This design was run with a modified .lib file in place of the original IHP SG13G2 PDK's. Gate delays, capacitances and power were changed (see the excerpt below), so these are not the results of the original IHP SG13G2. The PDK's .lef, .gds and wire RC files are unchanged.

$ cat config.mk
export PLATFORM = ihp-sg13g2
export DESIGN_NAME = rx_sipo_frame
export DESIGN_NICKNAME = d
export VERILOG_FILES = /design/src/rtl/rx_sipo_frame_pkg.sv /design/src/rtl/rx_bit_counter.sv /design/src/rtl/rx_sipo_frame.sv
export SDC_FILE = /design/constraint.sdc
export NUM_CORES = 1
export LEC_CHECK = 0
export BUFFER_PORTS_ARGS = -buffer_cell sg13g2_buf_2
export CAP_MARGIN = 5
export CELL_PAD_IN_SITES_DETAIL_PLACEMENT = 0
export CELL_PAD_IN_SITES_GLOBAL_PLACEMENT = 1
export CORE_AREA = 18 18 102 105
export CTS_CLUSTER_SIZE = 7
export DETAILED_ROUTE_END_ITERATION = 8
export DIE_AREA = 0 0 120 123
export HOLD_SLACK_MARGIN = 0.06
export LIB_FILES = /design/modified/sg13g2_stdcell_typ_1p20V_25C.lib
export PLACE_DENSITY = 0.72
export RECOVER_POWER = 50
export SYNTH_ARGS = -nofsm -noshare
export SYNTH_HDL_FRONTEND = slang
export SYNTH_HIERARCHICAL = 1
export SYNTH_SLANG_ARGS = --single-unit
$ cat constraint.sdc
create_clock -name clk -period 1 [get_ports clk]
set_clock_uncertainty 0.15 [all_clocks]
set_input_delay 0.1 -clock clk [delete_from_list [all_inputs] [get_ports clk]]
set_output_delay 0.1 -clock clk [all_outputs]
set_load 0.05 [all_outputs]
$ cat src/rtl/rx_sipo_frame_pkg.sv
// Shared serial-port constants and the receive FSM state encoding.
// The transmit side and the start-bit FSM import this package as well.
package rx_sipo_frame_pkg;

    localparam int unsigned SAMPLES_PER_BIT  = 16;
    localparam int unsigned DEF_SAMPLE_POINT = 7;
    localparam int unsigned DEF_DATA_BITS    = 8;
    localparam int unsigned FRAME_BITS       = DEF_DATA_BITS + 2;
    localparam logic        DEF_START_LEVEL  = 1'b1;

    typedef enum logic [1:0] {
        StIdle,
        StRecv,
        StDone
    } rx_state_e;

endpackage

$ cat src/rtl/rx_bit_counter.sv
// Bit sample counter (BSC) and bit identification counter (BIC), both cleared
// while enable is low, plus a strobe marking the mid-bit sample point.
module rx_bit_counter #(
    parameter int unsigned SAMPLE_POINT = 7
) (
    input  logic       clk,
    input  logic       reset,
    input  logic       enable,
    output logic [3:0] BSC,
    output logic [3:0] BIC,
    output logic       sampleStrobe
);

    logic [3:0] bsc_q, bsc_d;
    logic [3:0] bic_q, bic_d;

    always_comb begin
        bsc_d = '0;
        bic_d = '0;
        if (enable) begin
            bsc_d = bsc_q + 4'd1;
            bic_d = bic_q;
            // BIC saturates so a late enable release never wraps the bit index
            if (bsc_q == 4'd15 && bic_q != 4'd15) begin
                bic_d = bic_q + 4'd1;
            end
        end
    end

    always_ff @(posedge clk) begin
        if (reset) begin
            bsc_q <= '0;
            bic_q <= '0;
        end else begin
            bsc_q <= bsc_d;
            bic_q <= bic_d;
        end
    end

    assign BSC          = bsc_q;
    assign BIC          = bic_q;
    assign sampleStrobe = enable && (bsc_q == 4'(SAMPLE_POINT));

endmodule

$ cat src/rtl/rx_sipo_frame.sv
// Receive datapath: mid-bit sampling, serial-to-parallel framing and a
// valid/acknowledge handshake with framing-error and sticky overrun status.
module rx_sipo_frame
    import rx_sipo_frame_pkg::*;
#(
    parameter int unsigned DATA_BITS    = DEF_DATA_BITS,
    parameter int unsigned SAMPLE_POINT = DEF_SAMPLE_POINT,
    parameter logic        START_LEVEL  = DEF_START_LEVEL
) (
    input  logic                 clk,
    input  logic                 reset,
    input  logic                 enable,
    input  logic                 bitStream,
    input  logic                 rdAck,
    output logic [3:0]           BSC,
    output logic [3:0]           BIC,
    output logic [DATA_BITS-1:0] data,
    output logic                 dataValid,
    output logic                 frameErr,
    output logic                 overrun
);

    localparam logic [3:0] StopBic = 4'(DATA_BITS + 1);

    logic                 sample_strobe;
    logic                 frame_done;
    rx_state_e            state_q, state_d;
    logic [DATA_BITS-1:0] shift_q, shift_d;
    logic                 false_start_q, false_start_d;
    logic [DATA_BITS-1:0] data_q, data_d;
    logic                 valid_q, valid_d;
    logic                 frame_err_q, frame_err_d;
    logic                 overrun_q, overrun_d;

    rx_bit_counter #(
        .SAMPLE_POINT(SAMPLE_POINT)
    ) u_bit_counter (
        .clk         (clk),
        .reset       (reset),
        .enable      (enable),
        .BSC         (BSC),
        .BIC         (BIC),
        .sampleStrobe(sample_strobe)
    );

    always_comb begin
        state_d       = state_q;
        shift_d       = shift_q;
        false_start_d = false_start_q;
        data_d        = data_q;
        valid_d       = valid_q;
        frame_err_d   = frame_err_q;
        overrun_d     = overrun_q;
        frame_done    = 1'b0;

        unique case (state_q)
            StIdle: begin
                if (enable) begin
                    state_d = StRecv;
                end
            end
            StRecv: begin
                if (sample_strobe) begin
                    if (BIC == 4'd0) begin
                        if (bitStream != START_LEVEL) begin
                            false_start_d = 1'b1;
                        end
                    end else if (BIC == StopBic) begin
                        state_d    = StDone;
                        frame_done = !false_start_q;
                    end else begin
                        for (int unsigned i = 0; i < DATA_BITS; i++) begin
                            if (BIC == 4'(i + 1)) begin
                                shift_d[i] = bitStream;
                            end
                        end
                    end
                end
            end
            StDone: begin
            end
            default: begin
                state_d = StIdle;
            end
        endcase

        // Dropping enable abandons any partial frame
        if (!enable) begin
            state_d       = StIdle;
            shift_d       = '0;
            false_start_d = 1'b0;
        end

        if (rdAck && valid_q) begin
            valid_d   = 1'b0;
            overrun_d = 1'b0;
        end

        // A completing frame wins over a same-cycle acknowledge for dataValid
        if (frame_done) begin
            data_d      = shift_q;
            frame_err_d = (bitStream != ~START_LEVEL);
            valid_d     = 1'b1;
            if (valid_q && !rdAck) begin
                overrun_d = 1'b1;
            end
        end
    end

    always_ff @(posedge clk) begin
        if (reset) begin
            state_q       <= StIdle;
            shift_q       <= '0;
            false_start_q <= 1'b0;
            data_q        <= '0;
            valid_q       <= 1'b0;
            frame_err_q   <= 1'b0;
            overrun_q     <= 1'b0;
        end else begin
            state_q       <= state_d;
            shift_q       <= shift_d;
            false_start_q <= false_start_d;
            data_q        <= data_d;
            valid_q       <= valid_d;
            frame_err_q   <= frame_err_d;
            overrun_q     <= overrun_d;
        end
    end

    assign data      = data_q;
    assign dataValid = valid_q;
    assign frameErr  = frame_err_q;
    assign overrun   = overrun_q;

endmodule

$ cat ihp-sg13g2_excerpts/config.mk
# From ihp-sg13g2/config.mk (excerpt)
# A value set with ?= is a default, which the design's own settings replace.
export DONT_USE_CELLS += \
sg13g2_lgcp_1 \
sg13g2_sighold \
sg13g2_slgcp_1 \
sg13g2_dfrbp_2
export IO_PLACER_V ?= Metal2
export IO_PLACER_H ?= Metal3
export MIN_ROUTING_LAYER    ?= Metal2
export MAX_ROUTING_LAYER    ?= Metal5
$ cat ihp-sg13g2_excerpts/tech.lef
# From ihp-sg13g2/lef/sg13g2_tech.lef (excerpt)
LAYER Metal1
  TYPE ROUTING ;
  DIRECTION HORIZONTAL ;
  PITCH 0.42 ;
  WIDTH 0.16 ;
END Metal1
LAYER Metal2
  TYPE ROUTING ;
  DIRECTION VERTICAL ;
  PITCH 0.48 ;
  WIDTH 0.20 ;
END Metal2
LAYER Metal3
  TYPE ROUTING ;
  DIRECTION HORIZONTAL ;
  PITCH 0.42 ;
  WIDTH 0.20 ;
END Metal3
LAYER Metal4
  TYPE ROUTING ;
  DIRECTION VERTICAL ;
  PITCH 0.48 ;
  WIDTH 0.20 ;
END Metal4
LAYER Metal5
  TYPE ROUTING ;
  DIRECTION HORIZONTAL ;
  PITCH 0.42 ;
  WIDTH 0.20 ;
END Metal5
# From ihp-sg13g2/lef/sg13g2_stdcell.lef (excerpt)
SITE CoreSite
  CLASS CORE ;
  SIZE 0.48 BY 3.78 ;
END CoreSite
$ cat ihp-sg13g2_excerpts/setRC.tcl
# From ihp-sg13g2/setRC.tcl (excerpt)
# Resistance in kohm and capacitance in pF, per um of wire. Final timing uses extracted values instead.
set_layer_rc -layer Metal2 -resistance 2.53519E-03 -capacitance 1.69121E-04
set_layer_rc -layer Metal3 -resistance 1.54329E-03 -capacitance 1.82832E-04
set_layer_rc -layer Metal4 -resistance 6.31424E-04 -capacitance 1.66454E-04
set_layer_rc -layer Metal5 -resistance 6.84051E-04 -capacitance 8.57431E-05
set_wire_rc -signal -resistance 2.07259E-03 -capacitance 1.73072E-04
set_wire_rc -clock -resistance 2.48603E-03 -capacitance 1.44812E-04
$ cat ihp-sg13g2_excerpts/modified/cells.lib
/* Modified .lib (not the original IHP SG13G2 values) */
/* An excerpt, not the whole library; the values are the modified ones that the flow read. It holds,
   for a selection of cell families, the type with the most total area after synthesis of the first
   run. Some cells of the worst setup path after layout of the first run are included. Delay tables
   are given for some arcs of that path, cut to the rows and columns near its slews and loads. Of an
   arc's conditions, only those that set its delay on the path are kept. Further tables are
   examples, with their first few index points only. Other cells, attributes and tables are omitted.
   */
/* /design/modified/sg13g2_stdcell_typ_1p20V_25C.lib (modified) */
library (sg13g2_stdcell_typ_1p20V_25C) {
  delay_model : table_lookup;
  capacitive_load_unit (1,pf);
  leakage_power_unit : "1pW";
  time_unit : "1ns";
  voltage_unit : "1V";
  nom_voltage : 1.2;
  power_lut_template (POWER_7x7ds1) {
    variable_1 : input_transition_time;
    variable_2 : total_output_net_capacitance;
  }
  lu_table_template (TIMING_DELAY_7x7ds1) {
    variable_1 : input_net_transition;
    variable_2 : total_output_net_capacitance;
  }
  power_lut_template (passive_POWER_7x1ds1) {
    variable_1 : input_transition_time;
  }
  cell (sg13g2_a21oi_1) {
    area : 9.072;
    cell_leakage_power : 123.635;
    pin (Y) {
      direction : "output";
      function : "!((A1*A2)+B1)";
      max_capacitance : 0.3;
      timing () {
        related_pin : "A1";
        timing_sense : negative_unate;
        timing_type : combinational;
        cell_rise (TIMING_DELAY_7x7ds1) {
          index_1 ("0.0186, 0.0966, 0.174");
          index_2 ("0.001, 0.0234, 0.039");
          values ( \
            "0.0286152, 0.109009, 0.163929", \
            "0.0443152, 0.128809, 0.183988", \
            "0.0529093, 0.145456, 0.201337" \
          );
        }
      }
    }
    pin (A1) {
      direction : "input";
      capacitance : 0.00274267;
      rise_capacitance : 0.00271719;
      fall_capacitance : 0.00276815;
    }
    pin (A2) {
      direction : "input";
      capacitance : 0.00277504;
      rise_capacitance : 0.0028172;
      fall_capacitance : 0.00273288;
    }
    pin (B1) {
      direction : "input";
      capacitance : 0.00261924;
      rise_capacitance : 0.00268341;
      fall_capacitance : 0.00255509;
    }
  }
  cell (sg13g2_and2_1) {
    area : 9.072;
    cell_leakage_power : 107.336;
    pin (X) {
      direction : "output";
      function : "(A*B)";
      max_capacitance : 0.3;
      timing () {
        related_pin : "A";
        timing_sense : positive_unate;
        timing_type : combinational;
        cell_rise (TIMING_DELAY_7x7ds1) {
          index_1 ("0.0186, 0.0966, 0.174");
          index_2 ("0.001, 0.0234, 0.039");
          values ( \
            "0.0656345, 0.133731, 0.176997", \
            "0.0975023, 0.166563, 0.209753", \
            "0.118415, 0.188293, 0.231708" \
          );
        }
      }
    }
    pin (A) {
      direction : "input";
      capacitance : 0.00302565;
      rise_capacitance : 0.0030278;
      fall_capacitance : 0.00302348;
    }
    pin (B) {
      direction : "input";
      capacitance : 0.00301798;
      rise_capacitance : 0.0030815;
      fall_capacitance : 0.00295446;
    }
  }
  cell (sg13g2_buf_1) {
    area : 7.2576;
    pin (X) {
      direction : "output";
      function : "A";
      max_capacitance : 0.3;
      timing () {
        related_pin : "A";
        timing_sense : positive_unate;
        timing_type : combinational;
        cell_fall (TIMING_DELAY_7x7ds1) {
          index_1 ("0.0186, 0.0966, 0.174");
          index_2 ("0.001, 0.0234, 0.039");
          values ( \
            "0.029511, 0.060419, 0.0799534", \
            "0.0478695, 0.0795962, 0.0991676", \
            "0.0590358, 0.0915398, 0.111172" \
          );
        }
      }
    }
    pin (A) {
      direction : "input";
      capacitance : 0.00262553;
      rise_capacitance : 0.00265957;
      fall_capacitance : 0.0025915;
    }
  }
  cell (sg13g2_buf_4) {
    area : 14.5152;
    cell_leakage_power : 371.089;
    pin (X) {
      direction : "output";
      function : "A";
      max_capacitance : 1.2;
    }
    pin (A) {
      direction : "input";
      capacitance : 0.00429449;
      rise_capacitance : 0.00447667;
      fall_capacitance : 0.00411233;
    }
  }
  cell (sg13g2_dfrbpq_1) {
    area : 48.9888;
    cell_leakage_power : 775.984;
    pin (Q) {
      direction : "output";
      function : "IQ";
      max_capacitance : 0.3;
    }
    pin (CLK) {
      direction : "input";
      capacitance : 0.00276968;
      rise_capacitance : 0.00296935;
      fall_capacitance : 0.00253673;
      internal_power () {
        rise_power (passive_POWER_7x1ds1) {
          index_1 ("0.0186, 0.0966, 0.174");
          values ( \
            "0.0204366, 0.0197219, 0.0197708" \
          );
        }
      }
    }
    pin (D) {
      direction : "input";
      capacitance : 0.00141962;
      rise_capacitance : 0.00140953;
      fall_capacitance : 0.00142972;
    }
    pin (RESET_B) {
      direction : "input";
      capacitance : 0.00508666;
      rise_capacitance : 0.00509659;
      fall_capacitance : 0.00507838;
    }
    ff (IQ,IQN) {
      clear : "RESET_B'";
      clocked_on : "CLK";
      next_state : "D";
    }
  }
  cell (sg13g2_dfrbpq_2) {
    area : 50.8032;
    pin (Q) {
      direction : "output";
      function : "IQ";
      max_capacitance : 0.6;
      timing () {
        related_pin : "CLK";
        timing_sense : non_unate;
        timing_type : rising_edge;
        cell_rise (TIMING_DELAY_7x7ds1) {
          index_1 ("0.0186, 0.0966");
          index_2 ("0.001, 0.0468");
          values ( \
            "0.142357, 0.203358", \
            "0.174274, 0.235267" \
          );
        }
      }
    }
    pin (CLK) {
      direction : "input";
      capacitance : 0.00277906;
      rise_capacitance : 0.00297907;
      fall_capacitance : 0.00254571;
    }
    pin (D) {
      direction : "input";
      capacitance : 0.00142328;
      rise_capacitance : 0.00141333;
      fall_capacitance : 0.00143324;
    }
    pin (RESET_B) {
      direction : "input";
      capacitance : 0.00513072;
      rise_capacitance : 0.00514108;
      fall_capacitance : 0.00512209;
    }
    ff (IQ,IQN) {
      clear : "RESET_B'";
      clocked_on : "CLK";
      next_state : "D";
    }
  }
  cell (sg13g2_inv_1) {
    area : 5.4432;
    cell_leakage_power : 83.1642;
    pin (Y) {
      direction : "output";
      function : "!(A)";
      max_capacitance : 0.3;
      timing () {
        related_pin : "A";
        timing_sense : negative_unate;
        timing_type : combinational;
        cell_rise (TIMING_DELAY_7x7ds1) {
          index_1 ("0.0186, 0.0966");
          index_2 ("0.001, 0.0234, 0.039");
          values ( \
            "0.0193308, 0.0798031, 0.120449", \
            "0.0374434, 0.119736, 0.162001" \
          );
        }
      }
    }
    pin (A) {
      direction : "input";
      capacitance : 0.00289612;
      rise_capacitance : 0.00294839;
      fall_capacitance : 0.00284387;
    }
  }
  cell (sg13g2_mux2_1) {
    area : 18.144;
    cell_leakage_power : 298.07;
    pin (X) {
      direction : "output";
      function : "(!S*A0)+(S*A1)";
      max_capacitance : 0.3;
      timing () {
        related_pin : "S";
        timing_sense : negative_unate;
        timing_type : combinational;
        when : "(A0 * !A1)";
        cell_fall (TIMING_DELAY_7x7ds1) {
          index_1 ("0.0186, 0.0966");
          index_2 ("0.001, 0.0234");
          values ( \
            "0.0859363, 0.126904", \
            "0.106635, 0.147558" \
          );
        }
      }
      internal_power () {
        related_pin : "S";
        rise_power (POWER_7x7ds1) {
          index_1 ("0.0186, 0.0966, 0.174");
          index_2 ("0.001, 0.0234");
          values ( \
            "0.0105291, 0.0109705", \
            "0.0104231, 0.0108422", \
            "0.0103869, 0.0107239" \
          );
        }
      }
    }
    pin (A0) {
      direction : "input";
      capacitance : 0.00369813;
      rise_capacitance : 0.0037546;
      fall_capacitance : 0.00364165;
    }
    pin (A1) {
      direction : "input";
      capacitance : 0.00383653;
      rise_capacitance : 0.00389278;
      fall_capacitance : 0.00378029;
    }
    pin (S) {
      direction : "input";
      capacitance : 0.00671691;
      rise_capacitance : 0.00677846;
      fall_capacitance : 0.00665536;
    }
  }
  cell (sg13g2_nand2b_1) {
    area : 9.072;
    cell_leakage_power : 114.47;
    pin (Y) {
      direction : "output";
      function : "!(!A_N*B)";
      max_capacitance : 0.3;
    }
    pin (A_N) {
      direction : "input";
      capacitance : 0.00309421;
      rise_capacitance : 0.0031355;
      fall_capacitance : 0.00305292;
    }
    pin (B) {
      direction : "input";
      capacitance : 0.00417501;
      rise_capacitance : 0.00433832;
      fall_capacitance : 0.00401172;
    }
  }
  cell (sg13g2_nand3_1) {
    area : 9.072;
    pin (Y) {
      direction : "output";
      function : "!(A*B*C)";
      max_capacitance : 0.3;
      timing () {
        related_pin : "C";
        timing_sense : negative_unate;
        timing_type : combinational;
        cell_fall (TIMING_DELAY_7x7ds1) {
          index_1 ("0.0186, 0.0966");
          index_2 ("0.001, 0.0234, 0.039");
          values ( \
            "0.0582941, 0.196363, 0.291152", \
            "0.0845508, 0.228238, 0.323535" \
          );
        }
      }
    }
    pin (A) {
      direction : "input";
      capacitance : 0.00397408;
      rise_capacitance : 0.00402372;
      fall_capacitance : 0.00392444;
    }
    pin (B) {
      direction : "input";
      capacitance : 0.0041531;
      rise_capacitance : 0.00429858;
      fall_capacitance : 0.00400762;
    }
    pin (C) {
      direction : "input";
      capacitance : 0.00411125;
      rise_capacitance : 0.00427835;
      fall_capacitance : 0.00394416;
    }
  }
  cell (sg13g2_nor2b_1) {
    area : 9.072;
    cell_leakage_power : 144.586;
    pin (Y) {
      direction : "output";
      function : "!(A+!B_N)";
      max_capacitance : 0.3;
      internal_power () {
        related_pin : "B_N";
        rise_power (POWER_7x7ds1) {
          index_1 ("0.0186, 0.0966");
          index_2 ("0.001, 0.0234, 0.039");
          values ( \
            "0.00812046, 0.00843175, 0.00840953", \
            "0.00793504, 0.00833349, 0.00850784" \
          );
        }
      }
    }
    pin (A) {
      direction : "input";
      capacitance : 0.00306965;
      rise_capacitance : 0.00314725;
      fall_capacitance : 0.00299206;
    }
    pin (B_N) {
      direction : "input";
      capacitance : 0.00237923;
      rise_capacitance : 0.00241094;
      fall_capacitance : 0.00234753;
    }
  }
  cell (sg13g2_nor4_2) {
    area : 21.7728;
    pin (Y) {
      direction : "output";
      function : "!(A+B+C+D)";
      max_capacitance : 0.6;
      timing () {
        related_pin : "C";
        timing_sense : negative_unate;
        timing_type : combinational;
        cell_rise (TIMING_DELAY_7x7ds1) {
          index_1 ("0.0186, 0.0966");
          index_2 ("0.001, 0.0468, 0.078");
          values ( \
            "0.0494044, 0.197913, 0.297512", \
            "0.0621891, 0.21202, 0.31192" \
          );
        }
      }
    }
    pin (A) {
      direction : "input";
      capacitance : 0.00604682;
      rise_capacitance : 0.00597697;
      fall_capacitance : 0.00611667;
    }
    pin (B) {
      direction : "input";
      capacitance : 0.00600302;
      rise_capacitance : 0.0059848;
      fall_capacitance : 0.00602122;
    }
    pin (C) {
      direction : "input";
      capacitance : 0.00595566;
      rise_capacitance : 0.00598516;
      fall_capacitance : 0.00592617;
    }
    pin (D) {
      direction : "input";
      capacitance : 0.00581067;
      rise_capacitance : 0.00600461;
      fall_capacitance : 0.00561672;
    }
  }
  cell (sg13g2_o21ai_1) {
    area : 9.072;
    cell_leakage_power : 120.308;
    pin (Y) {
      direction : "output";
      function : "!((A1+A2)*B1)";
      max_capacitance : 0.3;
      timing () {
        related_pin : "A1";
        timing_sense : negative_unate;
        timing_type : combinational;
        cell_rise (TIMING_DELAY_7x7ds1) {
          index_1 ("0.0186, 0.0966");
          index_2 ("0.001, 0.0234");
          values ( \
            "0.0360944, 0.120759", \
            "0.0514881, 0.138257" \
          );
        }
      }
    }
    pin (A1) {
      direction : "input";
      capacitance : 0.00300068;
      rise_capacitance : 0.00308312;
      fall_capacitance : 0.00291824;
    }
    pin (A2) {
      direction : "input";
      capacitance : 0.00297313;
      rise_capacitance : 0.00313951;
      fall_capacitance : 0.00280676;
    }
    pin (B1) {
      direction : "input";
      capacitance : 0.00285657;
      rise_capacitance : 0.00293666;
      fall_capacitance : 0.00277648;
    }
  }
  cell (sg13g2_or3_2) {
    area : 14.5152;
    cell_leakage_power : 231.724;
    pin (X) {
      direction : "output";
      function : "(A+B+C)";
      max_capacitance : 0.6;
      timing () {
        related_pin : "A";
        timing_sense : positive_unate;
        timing_type : combinational;
        cell_rise (TIMING_DELAY_7x7ds1) {
          index_1 ("0.0186, 0.0966, 0.174");
          index_2 ("0.001, 0.0468");
          values ( \
            "0.0506387, 0.100726", \
            "0.0804066, 0.130974", \
            "0.101734, 0.153681" \
          );
        }
      }
    }
    pin (A) {
      direction : "input";
      capacitance : 0.00232712;
      rise_capacitance : 0.00233458;
      fall_capacitance : 0.00231965;
    }
    pin (B) {
      direction : "input";
      capacitance : 0.00226939;
      rise_capacitance : 0.0023007;
      fall_capacitance : 0.00223807;
    }
    pin (C) {
      direction : "input";
      capacitance : 0.00215704;
      rise_capacitance : 0.0022455;
      fall_capacitance : 0.00206858;
    }
  }
  cell (sg13g2_tiehi) {
    area : 7.2576;
    cell_leakage_power : 73.1633;
    pin (L_HI) {
      direction : "output";
      function : "1";
    }
  }
  cell (sg13g2_xor2_1) {
    area : 14.5152;
    cell_leakage_power : 260.592;
    pin (X) {
      direction : "output";
      function : "(A^B)";
      max_capacitance : 0.3;
      timing () {
        related_pin : "A";
        timing_sense : non_unate;
        timing_type : combinational;
        cell_rise (TIMING_DELAY_7x7ds1) {
          index_1 ("0.0186, 0.0966");
          index_2 ("0.001, 0.0234");
          values ( \
            "0.0546154, 0.17732", \
            "0.0812258, 0.208103" \
          );
        }
      }
    }
    pin (A) {
      direction : "input";
      capacitance : 0.00528565;
      rise_capacitance : 0.00534856;
      fall_capacitance : 0.00522273;
    }
    pin (B) {
      direction : "input";
      capacitance : 0.00472476;
      rise_capacitance : 0.00479943;
      fall_capacitance : 0.00465009;
    }
  }
}
Results with the modified .lib:
[Use of the excerpt's cells after synthesis of the first run]
Instances and area
  dfrbpq_1: count 30, area of all instances 1469.7 µm²
  mux2_1: count 17, area of all instances 308.4 µm²
  nor2b_1: count 18, area of all instances 163.3 µm²
  and2_1: count 10, area of all instances 90.7 µm²
  nand2b_1: count 8, area of all instances 72.6 µm²
  a21oi_1: count 7, area of all instances 63.5 µm²
  nor4_2: count 2, area of all instances 43.5 µm²
  buf_4: count 2, area of all instances 29.0 µm²
  xor2_1: count 2, area of all instances 29.0 µm²
  inv_1: count 5, area of all instances 27.2 µm²
  nand3_1: count 3, area of all instances 27.2 µm²
  buf_1: count 2, area of all instances 14.5 µm²
  or3_2: count 1, area of all instances 14.5 µm²
  tiehi: count 2, area of all instances 14.5 µm²
  o21ai_1: count 1, area of all instances 9.1 µm²
  other types (13): count 39, area of all instances 401.0 µm²
  total: count 149, area of all instances 2777.8 µm²

[Worst setup path after layout of the first run, arc by arc]
With extracted wires. A load is pins plus wire; the timer also models wire resistance, so a delay can differ from the table's value at that load.
Launch
  path type: register -> register
  launch clock arrival: 0.1151 ns
Arcs
  dfrbpq_2: arc CLK -> Q, edge in and out rise -> rise, wire delay to the input 0.0000 ns, input slew 0.0204 ns, load 0.0083 pF, cell delay 0.1528 ns, arrival at the output 0.2679 ns
  nand3_1: arc C -> Y, edge in and out rise -> fall, wire delay to the input 0.0000 ns, input slew 0.0270 ns, load 0.0031 pF, cell delay 0.0740 ns, arrival at the output 0.3419 ns
  buf_1: arc A -> X, edge in and out fall -> fall, wire delay to the input 0.0000 ns, input slew 0.0518 ns, load 0.0099 pF, cell delay 0.0497 ns, arrival at the output 0.3917 ns
  nor3_2: arc C -> Y, edge in and out fall -> rise, wire delay to the input 0.0001 ns, input slew 0.0225 ns, load 0.0135 pF, cell delay 0.0561 ns, arrival at the output 0.4479 ns
  nand3b_1: arc B -> Y, edge in and out rise -> fall, wire delay to the input 0.0002 ns, input slew 0.0633 ns, load 0.0080 pF, cell delay 0.1165 ns, arrival at the output 0.5646 ns
  buf_4: arc A -> X, edge in and out fall -> fall, wire delay to the input 0.0000 ns, input slew 0.0939 ns, load 0.0440 pF, cell delay 0.0719 ns, arrival at the output 0.6364 ns
  nor4_2: arc C -> Y, edge in and out fall -> rise, wire delay to the input 0.0005 ns, input slew 0.0272 ns, load 0.0096 pF, cell delay 0.0788 ns, arrival at the output 0.7158 ns
  mux2_1: arc S -> X, edge in and out rise -> fall, wire delay to the input 0.0001 ns, input slew 0.0775 ns, load 0.0039 pF, cell delay 0.1069 ns, arrival at the output 0.8228 ns
At the end point
  arrival time: 0.8228 ns
  data required time: 0.8691 ns
  slack: 0.0463 ns

Results with the modified .lib:
==> qor.csv, run 1 <==
stage;metric;value;unit
timing;Final Setup Violations;0;
clock_tree;htree depth;3;
hold_path;worst hold start;overrun$_SDFF_PP0_;
power;peak supply drop;6.37;mV
timing;max_slew headroom;0.908;
cells_and_area;# fillers;421;
synth;synth top area cells;dfrbpq_1 (53%), mux2_1 (11%), nor2b_1 (5.9%);
route;Metal4 WL;93;um
route;remaining antenna violation count;0;
clock_tree;Clock Pin Slew Worst Setup and Hold Paths;0.02;ns
timing;period utilization;0.954;
worst_setup_path;critical path, cell by cell;nand3_1, buf_1, nor3_2, nand3b_1, buf_4, nor4_2, mux2_1;
clock_tree;clock root buffer;buf_4;
placed_design;Setup Slack @ Placement;0.0183;ns
worst_setup_path;startpoint types;register;
synth;register area share after synthesis;0.529;
clock_tree;CTS tree;built;
floorplan;num ports;24;
synth;Top FF cell, synth;dfrbpq_1;
worst_setup_path;Crit Path Category;reg -> reg;
floorplan;Die Span Y;123;um
route;Metal3 WL;1.84;mm
worst_setup_path;crit-path max cell delay;0.15;ns
placed_design;port bufs;23;
timing;Final Hold Fails;0;
hold_path;Hold Crit Class;reg -> reg;
power;total power;3.91;mW
worst_setup_path;Crit Path Max Fanout;7;
global_route;antenna violations before repair;0;
clock_tree;CTS sink cnt;30;
clock_tree;number of CTS-inserted buffers;9;
timing;max-fanout violation count;0;
synth;top-count cell post-synth;dfrbpq_1;
power;LEAKAGE;278;nW
route;DR DRC count;0;
power;pwr dens;1090;nW/um^2
floorplan;Tapcell Cnt;0;
synth;syn avg cell area;18.6;sq um
floorplan;die width;120;um
timing;PnR worst setup slack;0.0463;ns
route;initial DRC count;68;
route;Metal2 wire length;2.50;mm
timing;TNS Setup;0;ns
synth;commonest cells in the netlist;dfrbpq_1 (30), nor2b_1 (18), mux2_1 (17), and2_1 (10);
cells_and_area;Nets;233;
global_route;vias in the first global route;1229;
floorplan;Starting Density;0.400;
global_route;first-pass GRT wire length;7.21;mm
worst_setup_path;Worst EP required;0.87;ns
placed_design;Post-DP HPWL;3.35;mm
route;DR WL/cell;19.0;um
global_route;largest net degree at the start of global routing;9;
worst_setup_path;slowest stage cell, crit path;dfrbpq_2;
worst_setup_path;reg2reg start;u_bit_counter/BSC[1]$_SDFF_PP0_;
route;total wire length;4.44;mm
route;DR pass1 iterations;4;
timing;RSZ-0062 raised after global routing;yes;
cells_and_area;Diodes inserted;0;
clock_tree;CTS max path bufs;2;
timing;crit path time final;0.954;ns
synth;Seq cells post-synth;30;
timing;hold slack;0.0841;ns
worst_setup_path;CP arrival;0.82;ns
cells_and_area;Layout area overhead;29.0;%
synth;post-synthesis cell area;2780;sq um
floorplan;core area;6950;sq um
synth;Synth Instances;149;
worst_setup_path;Critical Path End Type;register;
floorplan;Placement Rows;22;
global_route;gr usage total;0.0446;
worst_setup_path;CP Launch Point;u_bit_counter/BSC[1]$_SDFF_PP0_;
cells_and_area;share of layout cells above drive strength 1;0.137;
placed_design;Final GP Congestion;0.500;
synth;synthesis warning total;4;
synth;Yosys cell types;28;
route;vias per inst;5.07;
floorplan;die area;14800;sq um
synth;Synth top area share;0.529;
route;total vias in the final route;1181;
timing;Worst Tran Pin Value;0.231;ns
cells_and_area;Finished Core Util;0.516;
clock_tree;worst skew pair latency;0.12;ns
job;Max-Cap Viols;0;
outcome;status;completed;
global_route;total grt overflow;0;
timing;Slew Limit Fails;0;
synth;Synth area leader;dfrbpq_1;
timing;fmax;1050;MHz
[layer usage]
| metal | GRT usage | up-vias | share of wire |
|---|---|---|---|
| Metal1 | - | 662 | - |
| Metal2 | 0.117 | 505 | 0.56 |
| Metal5 | 0 | - | 0 |
| Metal4 | 0 | 0 | 0.021 |
| Metal3 | 0.0661 | 14 | 0.42 |
[registers in the layout, indices dropped and copies added, names as in the netlist]
register / cells
overrun: 1
shift_q: 8
u_bit_counter/BIC: 4
dataValid: 1
u_bit_counter/BSC: 4
false_start_q: 1
frameErr: 1
state_q: 2
data: 8
[layout make-up]
type                       count  area (sq um)  share of cell area
clock buffer                  14           167              0.0466
timing repair buffer          47           417               0.116
multi-input combinational    105          1260               0.353
sequential                    30          1480               0.413
clock inverter                 2          10.9             0.00304
inverter                       5          27.2             0.00759
tie                           30           218              0.0608
[final timing paths]
kind / slack, ns / end / cells after the start
max: 0.05 / shift_q[4]$_SDFFE_PP0P_ / 7
min: 0.08 / overrun$_SDFF_PP0_ / 2
min reg2reg: 0.08 / overrun$_SDFF_PP0_ / 2
max reg2reg: 0.05 / shift_q[4]$_SDFFE_PP0P_ / 7
[critical path: cells and delay by family (launching register included)]
| family | cells | cell delay, ns |
|---|---|---|
| AND/OR/NAND/NOR | 4 | 0.33 |
| multiplexers | 1 | 0.11 |
| flip-flops | 1 | 0.15 |
| buffers and inverters | 2 | 0.12 |
[kinds of logic (layout without fill, tap and decap cells)]
group / count (synthesis) / after routing / synth area share
and+or+nand+nor: 77 / 77 / 0.272
DFF: 30 / 30 / 0.529
muxes: 17 / 17 / 0.111
buffers and inverters: 12 / 68 / 0.0405
AOI/OAI and AO/OA: 8 / 8 / 0.0261
xor gates and xnor gates: 3 / 3 / 0.0157
other: 2 / 30 / 0.00523
[stage by stage]
stage | cell area (sq um) | cells
4_1_cts | 3600 | 231
3_3_place_gp | 3340 | 210
3_5_place_dp | 3340 | 210
6_report | 3580 | 233
5_1_grt | 3580 | 233
2_1_floorplan | 3070 | 177
[cell usage in the layout, fill, tap and decap left out]
master         instances
a21oi_1                7
and2_1                10
and3_1                 2
and4_1                 2
buf_1                 41
buf_2                  4
buf_4                 10
buf_8                  1
dfrbpq_1              25
dfrbpq_2               5
dlygate4sd3_1          5
inv_1                  7
mux2_1                17
nand2_1                7
nand2b_1               8
nand3_1                3
nand3b_1               2
nor2_1                 5
nor2b_1               18
nor2b_2                1
nor3_1                 5
nor3_2                 1
nor4_1                 1
nor4_2                 9
o21ai_1                1
or2_1                  1
or3_2                  1
or4_1                  1
tiehi                 30
xnor2_1                1
xor2_1                 2
[power breakdown]
part / switching, mW / internal, mW / total (mW)
logic: 0.0495 / 0.0383 / 0.0878
clock network: 0.305 / 0.489 / 0.794
registers: 0.00275 / 3.03 / 3.03
[timing repair]
action | in CTS | in global routing
hold buffers | 5 | 0
endpoints found under the hold margin | 6 | 0
resized for setup | 0 | 1
setup buffers | 0 | 2
endpoints found under the setup margin | 0 | 13
No activity file was read; power rests on OpenSTA's default activity.
==> run 2: changes to the inputs <==
--- a/config.mk
+++ b/config.mk
@@ -8,14 +8,15 @@
 export BUFFER_PORTS_ARGS = -buffer_cell sg13g2_buf_2
 export CAP_MARGIN = 5
 export CELL_PAD_IN_SITES_DETAIL_PLACEMENT = 0
-export CELL_PAD_IN_SITES_GLOBAL_PLACEMENT = 1
-export CORE_AREA = 18 18 102 105
+export CELL_PAD_IN_SITES_GLOBAL_PLACEMENT = 2
+export CORE_AREA = 18 18 109 112
 export CTS_CLUSTER_SIZE = 7
 export DETAILED_ROUTE_END_ITERATION = 8
-export DIE_AREA = 0 0 120 123
+export DIE_AREA = 0 0 127 130
 export HOLD_SLACK_MARGIN = 0.06
 export LIB_FILES = /design/modified/sg13g2_stdcell_typ_1p20V_25C.lib
-export PLACE_DENSITY = 0.72
+export MAX_ROUTING_LAYER = Metal4
+export PLACE_DENSITY = 0.73
 export RECOVER_POWER = 50
 export SYNTH_ARGS = -nofsm -noshare
 export SYNTH_HDL_FRONTEND = slang
Results with the modified .lib:
==> qor.csv, run 2 (synthesized netlist as in run 1, its figures left out) <==
stage;metric;value;unit
placed_design;Placed Instance Area;3360;sq um
timing;fmax;1050;MHz
floorplan;Placement Rows;24;
clock_tree;htree depth;3;
placed_design;port bufs;23;
job;Max-Cap Viols;0;
power;peak supply drop;6.59;mV
cells_and_area;Nets;234;
placed_design;Post-DP HPWL;3.50;mm
route;remaining antenna violation count;0;
hold_path;Hold Crit Class;reg -> reg;
floorplan;num ports;24;
global_route;Metal2 Use GR;0.117;
timing;Final Hold Fails;0;
clock_tree;number of CTS-inserted buffers;9;
floorplan;die width;127;um
timing;period utilization;0.956;
timing;Worst Tran Pin Value;0.225;ns
placed_design;Final GP Congestion;0.598;
worst_setup_path;Crit Path Category;reg -> reg;
timing;max-fanout violation count;0;
global_route;vias in the first global route;1218;
timing;RSZ-0062 raised after global routing;yes;
power;total power;3.92;mW
timing;Slew Limit Fails;0;
route;initial DRC count;71;
timing;TNS Setup;0;ns
route;DR WL/cell;19.3;um
floorplan;Starting Density;0.338;
global_route;total grt overflow;0;
route;vias per inst;4.97;
worst_setup_path;Critical Path End Type;register;
route;DR DRC count;0;
outcome;status;completed;
cells_and_area;# fillers;523;
timing;Final Setup Violations;0;
route;total wire length;4.51;mm
worst_setup_path;Crit Path Max Fanout;2;
global_route;GRT busiest layer;Metal2;
clock_tree;CTS sink cnt;30;
cells_and_area;most frequent cells in the layout;buf_1 (35), tiehi (30), dfrbpq_1 (25);
worst_setup_path;CP arrival;0.83;ns
timing;crit path time final;0.956;ns
floorplan;core area;8230;sq um
global_route;first-pass GRT wire length;7.48;mm
cells_and_area;finished layout cell area;3610;sq um
clock_tree;clock root buffer;buf_4;
power;pwr dens;1090;nW/um^2
clock_tree;Clock Pin Slew Worst Setup and Hold Paths;0.02;ns
worst_setup_path;Worst EP required;0.87;ns
cells_and_area;Finished Core Util;0.438;
cells_and_area;Diodes inserted;0;
power;LEAKAGE;377;nW
floorplan;die area;16500;sq um
clock_tree;CTS max path bufs;2;
global_route;gr usage total;0.0592;
cells_and_area;Layout area overhead;29.9;%
clock_tree;CTS tree;built;
floorplan;Tapcell Cnt;0;
cells_and_area;commonest non-fill, non-tap cell in the layout;buf_1;
global_route;antenna violations before repair;0;
worst_setup_path;startpoint types;register;
global_route;largest net degree at the start of global routing;9;
floorplan;Die Span Y;130;um
route;DR pass1 iterations;4;
global_route;Metal4 Resource Use GR;0;
cells_and_area;share of layout cells above drive strength 1;0.167;
clock_tree;worst skew pair latency;0.12;ns
route;total vias in the final route;1162;
timing;max_slew headroom;0.910;
global_route;Metal3 Use GR;0.0603;
run 2: area by class of cell:
| type | count | area (sq um) | area share |
|---|---|---|---|
| inverter | 5 | 27.2 | 0.00754 |
| tie | 30 | 218 | 0.0603 |
| timing repair buffer | 48 | 443 | 0.123 |
| clock inverter | 2 | 10.9 | 0.00302 |
| sequential | 30 | 1480 | 0.410 |
| multi-input combinational | 105 | 1260 | 0.350 |
| clock buffer | 14 | 167 | 0.0463 |
run 2: final timing paths:
kind                                        start              endpoint  slack (ns)  cells after the start
setup / recovery  u_bit_counter/BSC[1]$_SDFF_PP0_  data[0]$_SDFFE_PP0P_        0.04                      8
hold reg to reg                overrun$_SDFF_PP0_    overrun$_SDFF_PP0_        0.08                      2
hold / removal                 overrun$_SDFF_PP0_    overrun$_SDFF_PP0_        0.08                      2
setup reg to reg  u_bit_counter/BSC[1]$_SDFF_PP0_  data[0]$_SDFFE_PP0P_        0.04                      8
run 2: routing by layer:
layer	vias up	routed length [um]	part of all wire
Metal1	669	-	-
Metal3	9	1840	0.41
Metal4	0	29	0.0064
Metal5	-	0	0
Metal2	484	2640	0.59
run 2: worst max-delay path, cell delays in order (launching register included):
cell,delay (ns)
dfrbpq_2,0.15
nand3_1,0.08
buf_1,0.05
nor3_2,0.05
buf_2,0.05
nand2b_1,0.08
nor4_2,0.09
buf_1,0.07
mux2_1,0.09
run 2: where the power goes:
part	total (mW)	internal, mW	switching [mW]
logic	0.0876	0.0398	0.0477
registers	3.03	3.03	0.00303
clock network	0.799	0.489	0.310
run 2: through the flow:
stage / setup slack (ns) / hold slack [ns] / instances
4_1_cts: 0.0180 / 0.0880 / 232
5_1_grt: -0.00325 / 0.102 / 234
3_5_place_dp: 0.0222 / 0.0829 / 211
3_3_place_gp: 0.0384 / 0.0746 / 211
6_report: 0.0442 / 0.0834 / 234
2_1_floorplan: -0.0225 / 0.0399 / 177
run 2: repair_timing:
item | in CTS | in global routing
resized for setup | 0 | 0
setup endpoints to repair | 0 | 16
hold buffers | 5 | 0
setup buffers | 0 | 2
hold endpoints to repair | 7 | 0
==> run 3: changes to the inputs <==
--- a/config.mk
+++ b/config.mk
@@ -17,7 +17,6 @@
 export LIB_FILES = /design/modified/sg13g2_stdcell_typ_1p20V_25C.lib
 export MAX_ROUTING_LAYER = Metal4
 export PLACE_DENSITY = 0.73
-export RECOVER_POWER = 50
 export SYNTH_ARGS = -nofsm -noshare
 export SYNTH_HDL_FRONTEND = slang
 export SYNTH_HIERARCHICAL = 1
Results with the modified .lib:
==> qor.csv, run 3 (synthesized netlist as in run 1, its figures left out) <==
stage;metric;value;unit
outcome;status;completed;
global_route;vias in the first global route;1218;
power;pwr dens;1080;nW/um^2
worst_setup_path;Worst EP required;0.87;ns
clock_tree;clock root buffer;buf_4;
power;total power;3.92;mW
route;Metal4 WL;33;um
floorplan;core area;8230;sq um
floorplan;die area;16500;sq um
floorplan;die width;127;um
clock_tree;CTS max path bufs;2;
route;Metal3 WL;1.85;mm
cells_and_area;most frequent cells in the layout;tiehi (30), dfrbpq_1 (25), buf_2 (24);
cells_and_area;commonest non-fill, non-tap cell in the layout;tiehi;
route;Metal2 wire length;2.65;mm
cells_and_area;Diodes inserted;0;
worst_setup_path;CP arrival;0.83;ns
cells_and_area;Layout area overhead;30.8;%
global_route;antenna violations before repair;0;
timing;max_slew headroom;0.907;
timing;Worst Tran Pin Value;0.233;ns
cells_and_area;Nets;234;
hold_path;Hold Path Sink;overrun$_SDFF_PP0_;
route;vias per inst;4.91;
placed_design;Final GP Congestion;0.598;
hold_path;worst hold start;overrun$_SDFF_PP0_;
clock_tree;post_cts resized;0;
cells_and_area;register area;1480;sq um
placed_design;port bufs;23;
timing;Slew Limit Fails;0;
global_route;total grt overflow;0;
placed_design;placed cells;211;
placed_design;Post-DP HPWL;3.50;mm
timing;TNS Setup;0;ns
timing;period utilization;0.960;
cells_and_area;final non-filler cell total;234;
clock_tree;CTS sink cnt;30;
route;DR WL/cell;19.4;um
global_route;largest net degree at the start of global routing;9;
worst_setup_path;Crit Path Category;reg -> reg;
worst_setup_path;Critical Path End Type;register;
floorplan;num ports;24;
job;Max-Cap Viols;0;
clock_tree;worst skew pair latency;0.12;ns
timing;Final Hold Fails;0;
worst_setup_path;R2R Setup Slk;0.04;ns
route;DR pass1 iterations;4;
route;remaining antenna violation count;0;
power;peak supply drop;5.42;mV
worst_setup_path;Crit Path Max Fanout;2;
route;DR top layer;Metal4;
cells_and_area;# fillers;517;
timing;RSZ-0062 raised after global routing;yes;
worst_setup_path;startpoint types;register;
floorplan;Tapcell Cnt;0;
clock_tree;htree depth;3;
floorplan;Starting Density;0.338;
timing;hold slack;0.0849;ns
clock_tree;number of CTS-inserted buffers;9;
floorplan;Placement Rows;24;
timing;fmax;1040;MHz
floorplan;Die Span Y;130;um
timing;crit path time final;0.960;ns
timing;max-fanout violation count;0;
route;initial DRC count;62;
route;total wire length;4.54;mm
timing;Final Setup Violations;0;
cells_and_area;Multi-input gate area;1260;sq um
worst_setup_path;r2r worst-path depth;8;
hold_path;Hold Crit Depth;2;
hold_path;Hold Crit Class;reg -> reg;
power;LEAKAGE;377;nW
route;total vias in the final route;1149;
clock_tree;Clock Pin Slew Worst Setup and Hold Paths;0.02;ns
worst_setup_path;RR Endpoint;data[0]$_SDFFE_PP0P_;
worst_setup_path;reg2reg start;u_bit_counter/BSC[1]$_SDFF_PP0_;
global_route;first-pass GRT wire length;7.48;mm
global_route;gr usage total;0.0592;
cells_and_area;share of layout cells above drive strength 1;0.226;
route;DR DRC count;0;
clock_tree;CTS tree;built;
-- run 3: area by class of cell --
class,count,area share
Tie cell,30,0.0599
Clock buffer,14,0.0459
Sequential cell,30,0.407
Clock inverter,2,0.00300
Multi-Input combinational cell,105,0.348
Timing Repair Buffer,48,0.129
Inverter,5,0.00749
-- run 3: metrics by stage --
stage | worst slack [ns] | utilization | cell area, sq um
floorplan | -0.0225 | - | 3070
global placement | 0.0384 | 0.408 | 3360
detailed placement | 0.0222 | 0.408 | 3360
CTS | 0.0180 | 0.440 | 3620
global route | -0.00325 | 0.442 | 3630
finish | 0.0398 | 0.442 | 3630
-- run 3: what timing repair did --
item | 4_1_cts | 5_1_grt
setup buffers | 0 | 2
hold endpoints to repair | 7 | 0
hold buffers | 5 | 0
endpoints found under the setup margin | 0 | 16
-- run 3: critical path: stages, from the launching register on --
cell and delay (ns):
dfrbpq_2 0.15, nand3_1 0.08, buf_1 0.05, nor3_2 0.05
buf_2 0.05, nand2b_1 0.08, nor4_2 0.09, buf_1 0.07
mux2_1 0.09
-- run 3: layer usage --
| metal | vias to the layer above | GRT usage |
|---|---|---|
| Metal5 | - | - |
| Metal4 | 0 | 0 |
| Metal3 | 7 | 0.0603 |
| Metal2 | 476 | 0.117 |
| Metal1 | 666 | - |
-- run 3: worst max path at each step --
stage / start / end / slack, ns / cells past startpoint
after floorplan: u_bit_counter/BSC[0]$_SDFF_PP0_ / shift_q[5]$_SDFFE_PP0P_ / -0.02 / 6
after global placement: u_bit_counter/BSC[2]$_SDFF_PP0_ / shift_q[1]$_SDFFE_PP0P_ / 0.04 / 7
after detailed placement: u_bit_counter/BSC[2]$_SDFF_PP0_ / shift_q[6]$_SDFFE_PP0P_ / 0.02 / 7
after CTS: u_bit_counter/BSC[2]$_SDFF_PP0_ / shift_q[6]$_SDFFE_PP0P_ / 0.02 / 7
after global routing: u_bit_counter/BSC[1]$_SDFF_PP0_ / data[5]$_SDFFE_PP0P_ / -0.003 / 8
final: u_bit_counter/BSC[1]$_SDFF_PP0_ / data[0]$_SDFFE_PP0P_ / 0.04 / 8
-- run 3: power by group --
group | internal (mW) | switching (mW)
Sequential | 3.03 | 0.00292
Clock | 0.489 | 0.312
Combinational | 0.0399 | 0.0479
